File: config.mk
export PLATFORM = asap7
export DESIGN_NAME = fifo_burst_reader
export DESIGN_NICKNAME = d
export VERILOG_FILES = /design/src/rtl/fifo_burst_reader.sv
export SDC_FILE = /design/constraint.sdc
export NUM_CORES = 1
export LEC_CHECK = 0
export ABC_AREA = 1
export BUFFER_PORTS_ARGS = -buffer_cell BUFx2_ASAP7_75t_R
export CAP_MARGIN = 15
export CORE_ASPECT_RATIO = 1.1
export CORE_MARGIN = 0.75
export CORE_UTILIZATION = 50
export CORNER = TC
export CTS_CLUSTER_DIAMETER = 15
export DETAILED_ROUTE_END_ITERATION = 16
export PLACE_DENSITY = 0.78
export SLEW_MARGIN = 15
export SYNTH_ARGS = -nofsm -noshare
export SYNTH_HDL_FRONTEND = slang
export SYNTH_SLANG_ARGS = --single-unit
File: constraint.sdc
# times in ps, capacitances in fF
create_clock -name clk -period 230 [get_ports clk]
set_input_delay 23 -clock clk [delete_from_list [all_inputs] [get_ports clk]]
set_output_delay 23 -clock clk [all_outputs]
set_load 2 [all_outputs]
File: src/rtl/fifo_burst_reader.sv
// ---------------------------------------------------------------------------
// fifo_burst_reader
//   Read-side master for a sync_fifo-style buffer. Pops words from the FIFO
//   (registered read data, valid one cycle after the pop) and presents them on
//   a valid/ready stream in bursts. m_last marks the final beat of each burst.
//   A 2-entry output buffer keeps 1 word/cycle flowing under continuous
//   m_ready.
//
//   A burst starts from IDLE when fifo_count >= BURST_LEN (length BURST_LEN),
//   or on a flush pulse with fifo_count != 0 (length = fifo_count that cycle).
//
//   Optional feature macro: FIFO_RD_AUTOFLUSH_EN
//     defined   : after TIMEOUT idle cycles with words waiting and no trigger,
//                 an internal flush is raised.
//     undefined : only threshold or an external flush start a burst.
//
// Ports
//   clk         in   clock, rising edge
//   reset_n     in   asynchronous active-low reset
//   fifo_rd_en  out  pop request to FIFO (combinational)
//   fifo_data   in   FIFO read data, valid the cycle after an accepted pop
//   fifo_empty  in   FIFO empty flag
//   fifo_count  in   FIFO occupancy
//   flush       in   pulse: send all currently counted words as one burst
//   m_valid     out  output word valid (registered)
//   m_ready     in   consumer ready
//   m_data      out  output word (registered)
//   m_last      out  final beat of burst (registered)
//   busy        out  FSM not IDLE or buffer non-empty (registered)
// ---------------------------------------------------------------------------
module fifo_burst_reader #(
  parameter int unsigned DATA_W    = 4,
  parameter int unsigned CNT_W     = 4,
  parameter int unsigned BURST_LEN = 4,
  parameter int unsigned TIMEOUT   = 16
) (
  input  logic              clk,
  input  logic              reset_n,
  output logic              fifo_rd_en,
  input  logic [DATA_W-1:0] fifo_data,
  input  logic              fifo_empty,
  input  logic [CNT_W-1:0]  fifo_count,
  input  logic              flush,
  output logic              m_valid,
  input  logic              m_ready,
  output logic [DATA_W-1:0] m_data,
  output logic              m_last,
  output logic              busy
);

  typedef enum logic [1:0] {
    IDLE,
    ISSUE,
    DRAIN
  } state_e;

  localparam logic [CNT_W-1:0] BURST_LEN_C = CNT_W'(BURST_LEN);

  state_e              state_q, state_d;
  logic [CNT_W-1:0]    len_q, len_d;
  logic [CNT_W-1:0]    issued_q, issued_d;
  logic                inflight_q, inflight_d;
  logic                inflight_last_q, inflight_last_d;

  // Output buffer: slot 0 is the head presented on m_*.
  logic                valid0_q, valid0_d;
  logic                valid1_q, valid1_d;
  logic [DATA_W-1:0]   data0_q, data0_d;
  logic [DATA_W-1:0]   data1_q, data1_d;
  logic                last0_q, last0_d;
  logic                last1_q, last1_d;
  logic                busy_q, busy_d;

  logic                handshake;
  logic [1:0]          level;
  logic                pop_is_last;
  logic                start_burst;
  logic                flush_eff;

`ifdef FIFO_RD_AUTOFLUSH_EN
  localparam int unsigned IDLE_W = $clog2(TIMEOUT + 1);
  localparam logic [IDLE_W-1:0] TIMEOUT_C = IDLE_W'(TIMEOUT);

  logic [IDLE_W-1:0] idle_cnt_q, idle_cnt_d;

  always_comb begin
    flush_eff = flush || (idle_cnt_q == TIMEOUT_C);
  end

  always_comb begin
    idle_cnt_d = '0;
    if (state_q == IDLE && fifo_count != '0 && !start_burst) begin
      idle_cnt_d = idle_cnt_q + 1'b1;
    end
  end

  always_ff @(posedge clk or negedge reset_n) begin
    if (!reset_n) begin
      idle_cnt_q <= '0;
    end else begin
      idle_cnt_q <= idle_cnt_d;
    end
  end
`else
  always_comb begin
    flush_eff = flush;
  end
`endif

  always_comb begin
    handshake   = valid0_q && m_ready;
    // Words that will occupy the buffer once the in-flight read lands and any
    // head handshake this cycle completes; a new pop needs a free slot.
    level       = 2'(valid0_q) + 2'(valid1_q) + 2'(inflight_q) - 2'(handshake);
    fifo_rd_en  = (state_q == ISSUE) && !fifo_empty && (issued_q < len_q) &&
                  (level < 2'd2);
    pop_is_last = (issued_q + 1'b1) == len_q;
    start_burst = (state_q == IDLE) &&
                  ((fifo_count >= BURST_LEN_C) || (flush_eff && fifo_count != '0));
  end

  // FSM next state and burst bookkeeping
  always_comb begin
    state_d         = state_q;
    len_d           = len_q;
    issued_d        = issued_q;
    inflight_d      = fifo_rd_en;
    inflight_last_d = fifo_rd_en && pop_is_last;

    if (fifo_rd_en) begin
      issued_d = issued_q + 1'b1;
    end

    unique case (state_q)
      IDLE: begin
        if (fifo_count >= BURST_LEN_C) begin
          state_d  = ISSUE;
          len_d    = BURST_LEN_C;
          issued_d = '0;
        end else if (flush_eff && fifo_count != '0) begin
          state_d  = ISSUE;
          len_d    = fifo_count;
          issued_d = '0;
        end
      end
      ISSUE: begin
        if (fifo_rd_en && pop_is_last) begin
          state_d = DRAIN;
        end
      end
      DRAIN: begin
        if (handshake && last0_q) begin
          state_d = IDLE;
        end
      end
      default: state_d = IDLE;
    endcase
  end

  // Output buffer: retire the head first, then append the landing read word
  // into the first free slot, so ordering is preserved in one step.
  always_comb begin
    valid0_d = valid0_q;
    valid1_d = valid1_q;
    data0_d  = data0_q;
    data1_d  = data1_q;
    last0_d  = last0_q;
    last1_d  = last1_q;

    if (handshake) begin
      valid0_d = valid1_q;
      data0_d  = data1_q;
      last0_d  = last1_q;
      valid1_d = 1'b0;
      data1_d  = '0;
      last1_d  = 1'b0;
    end

    if (inflight_q) begin
      if (!valid0_d) begin
        valid0_d = 1'b1;
        data0_d  = fifo_data;
        last0_d  = inflight_last_q;
      end else begin
        valid1_d = 1'b1;
        data1_d  = fifo_data;
        last1_d  = inflight_last_q;
      end
    end
  end

  always_comb begin
    busy_d = (state_d != IDLE) || valid0_d || valid1_d;
  end

  always_ff @(posedge clk or negedge reset_n) begin
    if (!reset_n) begin
      state_q         <= IDLE;
      len_q           <= '0;
      issued_q        <= '0;
      inflight_q      <= 1'b0;
      inflight_last_q <= 1'b0;
      valid0_q        <= 1'b0;
      valid1_q        <= 1'b0;
      data0_q         <= '0;
      data1_q         <= '0;
      last0_q         <= 1'b0;
      last1_q         <= 1'b0;
      busy_q          <= 1'b0;
    end else begin
      state_q         <= state_d;
      len_q           <= len_d;
      issued_q        <= issued_d;
      inflight_q      <= inflight_d;
      inflight_last_q <= inflight_last_d;
      valid0_q        <= valid0_d;
      valid1_q        <= valid1_d;
      data0_q         <= data0_d;
      data1_q         <= data1_d;
      last0_q         <= last0_d;
      last1_q         <= last1_d;
      busy_q          <= busy_d;
    end
  end

  assign m_valid = valid0_q;
  assign m_data  = data0_q;
  assign m_last  = last0_q;
  assign busy    = busy_q;

endmodule

==> reports/qor.yml, run 1 <==
worst_setup_path:
  critPathArrivalTime_ps: 297
  cp_slowest_cell: "DFFASRHQNx1"
  start_kind: "flop"
  cp_top_family: "flip-flops"
  required_ps: 264
  cpPeakStageDelay_ps: 73
  cp_common_cell: "NAND2x1"
  worstSetupEndpointType: "flop"
  path_buf_inv: 1
  cp_max_fo: 3
  crit_type: "flop to flop"
  path_cells: "BUFx3 -> NOR2x2 -> XOR2x1 -> XOR2x2 -> NOR2x1 -> NAND2x1 -> AOI21x1 -> NAND2x1"
layout:
  nFillCells: 228
  finish.utilization_pct: 70.6
  regArea_um2: 9.10
  antennaDiodeCount: 0
  mostFrequentLayoutCell: "INVx1"
  areaGrowthSynthToFinish_pct: 38.0
  final_cell_mix: "INVx1, BUFx3, BUFx2, DFFASRHQNx1, TIEHIx1"
  fin_nets: 269
  multi_input_area_um2: 10.4
  layout-drive-gt1-share_pct: 33.7
synthesis:
  ys_types: 21
  synth.avg_cell_area_um2: 0.130
  netlist_top_cells_area: "DFFASRHQNx1, INVx1, AOI21x1"
  yosysTopAreaCell: "DFFASRHQNx1"
  synth_warnings: 1
  mappedNetlistArea_um2: 21.5
  ys_seq_area_share_pct: 42.4
  netlist_instances: 165
  ys_ff_latch: 24
  synth_top_cell_area_share_pct: 42.4
global_route:
  grt_pass1_wl_um: 648
  grt.total_usage_pct: 8.17
  grt_pass1_vias: 1517
  grt_max_degree: 25
  grt_overflow: 0
placement:
  pre_cts_ws_ps: -24.4
  routabilityCongestion: 0.502
  dp_hpwl_um: 289
  numPortBuffers: 20
routing:
  route.detailed.drc: 0
  vias: 1568
  finalWirelength_um: 390
  detail_route.wl_per_cell_um: 1.28
  drt_iter0_drc: 19
  drtAntennaViolNets: 0
  first_pass_iters: 2
  viasPerCell: 5.14
floorplanning:
  die_w_um: 7.75
  ios: 21
  die_area_um2: 64.8
  fp.dieH_um: 8.37
  row_count: 25
  start_util_pct: 51.2
  core_area_um2: 41.9
timing:
  report.final.slew_viol_count: 0
  setup_viol_count_final: 11
  worst_slew_pin_slew_ps: 106
  final.min_clock_period_ps: 263
  clock_skew_ps: 4.76
  rsz0062_at_grt: "true"
  hold_ws_ps: 2.42
  max_slew_margin_pct: 66.9
  period_share_pct: 114
  layout_setup_ws_ps: -32.9
  finalHoldViolCount: 0
  fmax_mhz: 3800
power_and_ir_drop:
  power_density_nw_per_um2: 26400
  peakVddDrop_uv: 5200
  finalPower_mw: 0.783
  leakagePower_nw: 22.2
clocking:
  cts_sinks: 24
  cts_tree: "built"
  clock_path_buffers: 2
  htreeDepth: 1
  clkTransAtPathRegs_ps: 44
  insertion_delay_ps: 50
  cts_buffers: 3
  clockRootBuffer: "BUFx2"
run:
  cap_violations: 0
outcome:
  status: "complete, but fails checks"
  violations: "setup timing"
worst_hold_path:
  hold_path.class: "primary input to flop"
-- flip-flops by register name (all words and copies together) (netlist names) --
signal / cells
inflight_last_q: 1
m_valid: 1
issued_q: 4
inflight_q: 1
m_data: 4
m_last: 1
state_q: 2
data1_q: 4
busy: 1
valid1_q: 1
len_q: 3
last1_q: 1
-- worst paths after layout --
kind / startpoint / to / slack (ps) / cells after the start
worst max-delay path: issued_q[1]$_DFF_PN0_ / busy$_DFF_PN0_ / -33 / 8
worst min-delay path: fifo_data[0] / m_data[0]$_DFFE_PN0P_ / 2 / 4
worst max register to register: issued_q[1]$_DFF_PN0_ / busy$_DFF_PN0_ / -33 / 8
worst min register to register: m_data[1]$_DFFE_PN0P_ / m_data[1]$_DFFE_PN0P_ / 54 / 1
max in group asynchronous: reset_n / last1_q$_DFF_PN0_ / 190 / 3
min in group asynchronous: reset_n / data1_q[3]$_DFF_PN0_ / 10 / 3
-- power breakdown --
group          internal, mW  switching, mW
combinational         0.258          0.266
clock                0.0155         0.0395
sequential            0.170         0.0330
total                 0.444          0.339
-- layout make-up --
cell class | instances | share of cell area (%)
multi-input cells | 97 | 35.2
repair buffers | 64 | 18.1
flip-flops and latches | 24 | 30.7
tie cells | 24 | 3.55
clock buffers | 3 | 0.739
clock inverters | 1 | 0.246
well taps | 50 | 4.92
inverters | 42 | 6.55
-- routing by layer --
metal / track usage, % / vias to the layer above / routed length, µm
M1: - / 660 / -
M2: 16.0 / 841 / 137
M3: 19.1 / 54 / 219
M4: 1.58 / 13 / 22
M5: 2.50 / 0 / 10
M6: 0 / 0 / 0
M7: 0 / - / 0
-- stage by stage --
stage	std cells	cell area (µm²)	TNS, ps
floorplan	188	22.6	-68.8
global placement	279	27.4	-81.6
global route	305	29.6	-270
CTS	299	29.0	-136
detailed placement	279	27.4	-116
finish	305	29.6	-158
-- cells in the mapped netlist (all sizes together) --
library cell	instances
XNOR2	1
AOI21	12
NAND3	4
AOI22	1
BUF	1
INV	42
TIEHI	1
AO21	12
OAI21	9
NOR3	2
OAI22	1
OA21	3
NOR2	17
XOR2	6
AND3	13
NAND2	14
AND2	2
DFFASRHQN	24
-- kinds of logic (layout without fill, tap and decap cells) --
kind of cell | count (synthesis) | in the layout | synth area share, %
AOI/OAI and AO/OA | 38 | 38 | 19.1
xor gates and xnor gates | 7 | 7 | 5.43
buffers and inverters | 43 | 110 | 9.10
DFF | 24 | 24 | 42.4
other | 1 | 24 | 0.204
and+or+nand+nor | 52 | 52 | 23.8
-- worst reg2reg max path, stage delays in order (launching register included) --
cell and delay, ps:
DFFASRHQNx1 73, BUFx3 27, NOR2x2 15, XOR2x1 32, XOR2x2 39, NOR2x1 13
NAND2x1 19, AOI21x1 15, NAND2x1 14
-- repair_timing --
item                                   CTS  global route
endpoints found under the hold margin   32             2
setup endpoints to repair               16            15
setup buffers                           10             4
pin swaps                               10             7
gates resized for setup                  2             2
hold buffers                             6             2
No activity file was read; power rests on OpenSTA's default activity.
==> run 2, diff against run 1 <==
PLACE_DENSITY = 0.75   (was 0.78)
clock period = 260 ps   (was 230 ps; I/O delays follow)
==> reports/qor.yml, run 2 (synthesized netlist as in run 1, its figures left out) <==
power_and_ir_drop:
  peakVddDrop_uv: 4730  # was 5200 µV
  leakagePower_nw: 19.6  # was 22.2 nW
  power_density_nw_per_um2: 23500  # was 26400 nW/µm²
worst_setup_path:
  start_kind: "flop"  # unchanged
  worstSetupEndpointType: "output pin"  # was flop
  cp_max_fo: 3  # unchanged
  crit_type: "flop to output pin"  # was flop to flop
  critPathArrivalTime_ps: 238  # was 297 ps
  cp_slowest_cell: "DFFASRHQNx1"  # unchanged
  r2r_slack_ps: 3  # was -33 ps
  path_cells: "NAND2x1 -> NAND2x1 -> NAND3x1 -> NOR2x2 -> BUFx3"  # was BUFx3 -> NOR2x2 -> XOR2x1 -> XOR2x2 -> NOR2x1 -> NAND2x1 -> AOI21x1 -> NAND2x1
  cpPeakStageDelay_ps: 78  # was 73 ps
  required_ps: 234  # was 264 ps
  cp_common_cell: "NAND2x1"  # unchanged
clocking:
  htreeDepth: 1  # unchanged
  clock_path_buffers: 2  # unchanged
  cts_buffers: 3  # unchanged
  clockRootBuffer: "BUFx2"  # unchanged
  clkTransAtPathRegs_ps: 38  # was 44 ps
  cts_sinks: 24  # unchanged
  insertion_delay_ps: 48  # was 50 ps
  cts_tree: "built"  # unchanged
floorplanning:
  start_util_pct: 51.2  # unchanged
  ios: 21  # unchanged
  fp.dieH_um: 8.37  # unchanged
  die_w_um: 7.75  # unchanged
  core_area_um2: 41.9  # unchanged
  die_area_um2: 64.8  # unchanged
  row_count: 25  # unchanged
routing:
  finalWirelength_um: 394  # was 390 µm
  first_pass_iters: 2  # unchanged
  drt_iter0_drc: 9  # was 19
  drtAntennaViolNets: 0  # unchanged
  vias: 1536  # was 1568
  viasPerCell: 5.35  # was 5.14
  detail_route.wl_per_cell_um: 1.37  # was 1.28 µm
  route.detailed.drc: 0  # unchanged
placement:
  dp_hpwl_um: 302  # was 289 µm
  routabilityCongestion: 0.499  # was 0.502
  numPortBuffers: 20  # unchanged
  placed_cells: 264  # was 279
  placed_cell_area_um2: 25.9  # was 27.4 µm²
  pre_cts_ws_ps: 1.70  # was -24.4 ps
layout:
  design_area_um2: 28.1  # was 29.6 µm²
  fin_nets: 252  # was 269
  regArea_um2: 9.10  # unchanged
  areaGrowthSynthToFinish_pct: 30.7  # was 38.0%
  nFillCells: 231  # was 228
  final_cell_mix: "INVx1, BUFx2, DFFASRHQNx1, TIEHIx1, BUFx3"  # was INVx1, BUFx3, BUFx2, DFFASRHQNx1, TIEHIx1
  mostFrequentLayoutCell: "INVx1"  # unchanged
  multi_input_area_um2: 10.5  # was 10.4 µm²
  stdcell_count: 287  # was 305
  layout-drive-gt1-share_pct: 29.1  # was 33.7%
  antennaDiodeCount: 0  # unchanged
global_route:
  grt_max_degree: 25  # unchanged
  grt.busiest_layer: "M3"  # unchanged
  use_m4_pct: 1.38  # was 1.58%
  use_m3_pct: 21.4  # was 19.1%
  grt_pass1_vias: 1580  # was 1517
  grt_overflow: 0  # unchanged
  grt.total_usage_pct: 8.45  # was 8.17%
  globalRoutem2Util_pct: 14.8  # was 16.0%
  grt_pass1_wl_um: 671  # was 648 µm
run:
  cap_violations: 0  # unchanged
timing:
  setup_viol_count_final: 1  # was 11
  finalHoldViolCount: 0  # unchanged
  report.final.slew_viol_count: 0  # unchanged
  worst_slew_pin_slew_ps: 106  # about the same
  period_share_pct: 101
  clock_skew_ps: 4.08  # was 4.76 ps
  finalSetupTns_ps: -3.68  # was -158 ps
  layout_setup_ws_ps: -3.68  # was -32.9 ps
  max_slew_margin_pct: 66.9  # about the same
  final.min_clock_period_ps: 264
  rsz0062_at_grt: "true"  # unchanged
  fmax_mhz: 3790
worst_hold_path:
  hold_path.class: "primary input to async pin"  # was primary input to flop
outcome:
  violations: "setup timing"  # unchanged
  status: "complete, but fails checks"  # unchanged
## run 2: stage by stage
stage          hold WS (ps)  utilization (%)  power, mW
6_report               1.95             66.9      0.659
5_1_grt               0.719             66.9      0.689
4_1_cts                1.49             66.2      0.646
3_5_place_dp           46.5             61.8      0.554
3_3_place_gp           45.9             61.8      0.549
2_1_floorplan          4.84                -      0.484
## run 2: final timing paths
kind,from,end,cells past startpoint
setup / recovery,valid1_q$_DFF_PN0_,fifo_rd_en,5
hold / removal,reset_n,data1_q[3]$_DFF_PN0_,2
setup reg to reg,issued_q[1]$_DFF_PN0_,busy$_DFF_PN0_,8
hold reg to reg,m_data[0]$_DFFE_PN0P_,m_data[0]$_DFFE_PN0P_,1
max in group asynchronous,reset_n,busy$_DFF_PN0_,2
min in group clk,fifo_count[0],len_q[0]$_DFFE_PN0P_,3
## run 2: report_power, final
| group | internal (mW) | total (mW) | leakage, nW | switching, mW |
|---|---|---|---|---|
| Sequential | 0.151 | 0.180 | 3.78 | 0.0292 |
| Clock | 0.0121 | 0.0430 | 0.205 | 0.0308 |
| Combinational | 0.204 | 0.436 | 15.6 | 0.232 |
## run 2: critical path: cells and delay by family, from the launching register on
kind                   cells  cell delay, ps
buffers and inverters      1              22
flip-flops                 1              78
AND/OR/NAND/NOR            4              88
## run 2: metal layers
layer / vias up / share of wire, % / wire [µm]
M4: 11 / 4.8 / 19
M3: 57 / 61 / 242
M5: 0 / 2.5 / 10
M7: - / 0 / 0
M2: 843 / 31 / 121
M6: 0 / 0 / 0
M1: 625 / - / -
## run 2: layout make-up
type                    count  share of cell area [%]
repair buffers             47                    13.6
tie cells                  24                    3.74
multi-input cells          97                    37.4
flip-flops and latches     24                    32.4
inverters                  42                    6.86
well taps                  50                    5.20
clock buffers               3                   0.780
## run 2: what timing repair did
action,4_1_cts,5_1_grt
endpoints found under the hold margin,32,0
gates resized for setup,4,4
pin swaps,7,7
hold buffers,5,0
setup buffers,13,2
endpoints found under the setup margin,2,8
==> run 3, diff against run 2 <==
CORE_UTILIZATION = 32   (was 50)
PLACE_DENSITY = 0.54   (was 0.75)
==> reports/qor.yml, run 3 (synthesized netlist as in run 1, its figures left out) <==
timing:
  layout_setup_ws_ps: -6.08  # was -3.68 ps
  clock_skew_ps: 4.99  # was 4.08 ps
  finalHoldViolCount: 0  # unchanged
  fmax_mhz: 3760  # was 3790 MHz
  max_slew_margin_pct: 66.1  # was 66.9%
  finalSetupTns_ps: -13.5  # was -3.68 ps
  rsz0062_at_grt: "true"  # unchanged
  worst_slew_pin_slew_ps: 108  # was 106 ps
  period_share_pct: 102  # was 101%
  final.min_clock_period_ps: 266  # was 264 ps
  setup_viol_count_final: 3  # was 1
  report.final.slew_viol_count: 0  # unchanged
  hold_ws_ps: 0.439  # was 1.95 ps
power_and_ir_drop:
  peakVddDrop_uv: 4450  # was 4730 µV
  finalPower_mw: 0.668  # was 0.659 mW
  power_density_nw_per_um2: 23200  # was 23500 nW/µm²
  leakagePower_nw: 20.2  # was 19.6 nW
floorplanning:
  fp.dieH_um: 10.1  # was 8.37 µm
  die_w_um: 9.31  # was 7.75 µm
  ios: 21  # unchanged
  row_count: 31  # was 25
  core_area_um2: 65.1  # was 41.9 µm²
  die_area_um2: 93.9  # was 64.8 µm²
  start_util_pct: 33.0  # was 51.2%
clocking:
  clockRootBuffer: "BUFx2"  # unchanged
  cts_sinks: 24  # unchanged
  htreeDepth: 1  # unchanged
  cts_tree: "built"  # unchanged
  clock_path_buffers: 2  # unchanged
  insertion_delay_ps: 50  # was 48 ps
  clkTransAtPathRegs_ps: 43  # was 38 ps
  cts_buffers: 3  # unchanged
global_route:
  grt.total_usage_pct: 5.36  # was 8.45%
  grt_pass1_wl_um: 638  # was 671 µm
  grt_pass1_vias: 1480  # was 1580
  grt_max_degree: 25  # unchanged
  grt_overflow: 0  # unchanged
layout:
  finish.utilization_pct: 44.2  # was 66.9%
  layout-drive-gt1-share_pct: 29.6  # was 29.1%
  nFillCells: 386  # was 231
  stdcell_count: 302  # was 287
  design_area_um2: 28.8  # was 28.1 µm²
  mostFrequentLayoutCell: "INVx1"  # unchanged
  areaGrowthSynthToFinish_pct: 34.2  # was 30.7%
  final_cell_mix: "INVx1, BUFx2, DFFASRHQNx1, TIEHIx1, BUFx3"  # unchanged
  antennaDiodeCount: 0  # unchanged
  multi_input_area_um2: 10.5  # unchanged
  regArea_um2: 9.10  # unchanged
  fin_nets: 254  # was 252
outcome:
  status: "complete, but fails checks"  # unchanged
  violations: "setup timing"  # unchanged
routing:
  vias: 1543  # was 1536
  detail_route.wl_per_cell_um: 1.29  # was 1.37 µm
  first_pass_iters: 2  # unchanged
  finalWirelength_um: 390  # was 394 µm
  route.detailed.drc: 0  # unchanged
  drt_iter0_drc: 5  # was 9
  drtAntennaViolNets: 0  # unchanged
  viasPerCell: 5.11  # was 5.35
worst_hold_path:
  hold_path.class: "primary input to async pin"  # unchanged
placement:
  placed_cells: 277  # was 264
  dp_hpwl_um: 289  # was 302 µm
  pre_cts_ws_ps: 2.88  # was 1.70 ps
  routabilityCongestion: 0.531  # was 0.499
  numPortBuffers: 20  # unchanged
  placed_cell_area_um2: 26.4  # was 25.9 µm²
worst_setup_path:
  r2r_cells: 9  # was 8
  worstSetupEndpointType: "flop"  # was output pin
  required_ps: 298  # was 234 ps
  cp_max_fo: 3  # unchanged
  crit_type: "flop to flop"  # was flop to output pin
  critPathArrivalTime_ps: 304  # was 238 ps
  start_kind: "flop"  # unchanged
run:
  cap_violations: 0  # unchanged
run 3: cell types whose count changed in the layout (fill, tap and decap cells not counted), sizes merged:
cell  change
BUF       +3
run 3: worst max-delay path: stages (launching register included):
cell and delay, ps:
DFFASRHQNx1 72, BUFx3 25, BUFx6f 17, NOR2x2 11
XOR2x1 32, XOR2x2 38, NOR2x1 11, NAND2x1 17
AOI21x1 14, NAND2x1 15
run 3: path summary, 6_finish.rpt:
path	from	end	slack [ps]
max in group asynchronous	reset_n	issued_q[0]$_DFF_PN0_	233
worst max register to register	issued_q[1]$_DFF_PN0_	busy$_DFF_PN0_	-6
worst min-delay path	reset_n	data1_q[3]$_DFF_PN0_	0.4
worst max-delay path	issued_q[1]$_DFF_PN0_	busy$_DFF_PN0_	-6
min in group clk	fifo_count[0]	len_q[0]$_DFFE_PN0P_	5
worst min register to register	m_data[0]$_DFFE_PN0P_	m_data[0]$_DFFE_PN0P_	54
run 3: what timing repair did:
item                                    4_1_cts  5_1_grt
hold endpoints to repair                     32        0
setup buffers                                 7        9
endpoints found under the setup margin        1       10
pin swaps                                     5        9
gates resized for setup                       2        4
hold buffers                                  5        0
run 3: power breakdown:
| part | internal, mW | total, mW | leakage [nW] | switching [mW] |
|---|---|---|---|---|
| combinational | 0.202 | 0.428 | 15.9 | 0.226 |
| sequential | 0.151 | 0.181 | 3.78 | 0.0302 |
| clock | 0.0249 | 0.0591 | 0.443 | 0.0343 |
run 3: final cells by class:
class | count | share of cell area [%]
timing repair buffer | 49 | 14.1
tie | 24 | 3.65
tap | 62 | 6.28
multi-input combinational | 97 | 36.4
clock buffer | 4 | 1.37
inverter | 42 | 6.63
sequential | 24 | 31.6
run 3: metal layers:
layer / up-vias / track usage [%] / routed length (µm)
M4: 11 / 1.34 / 22
M2: 852 / 10.5 / 144
M3: 49 / 12.5 / 214
M5: 0 / 1.43 / 9
M1: 631 / - / -
M7: - / 0 / 0
M6: 0 / 0 / 0
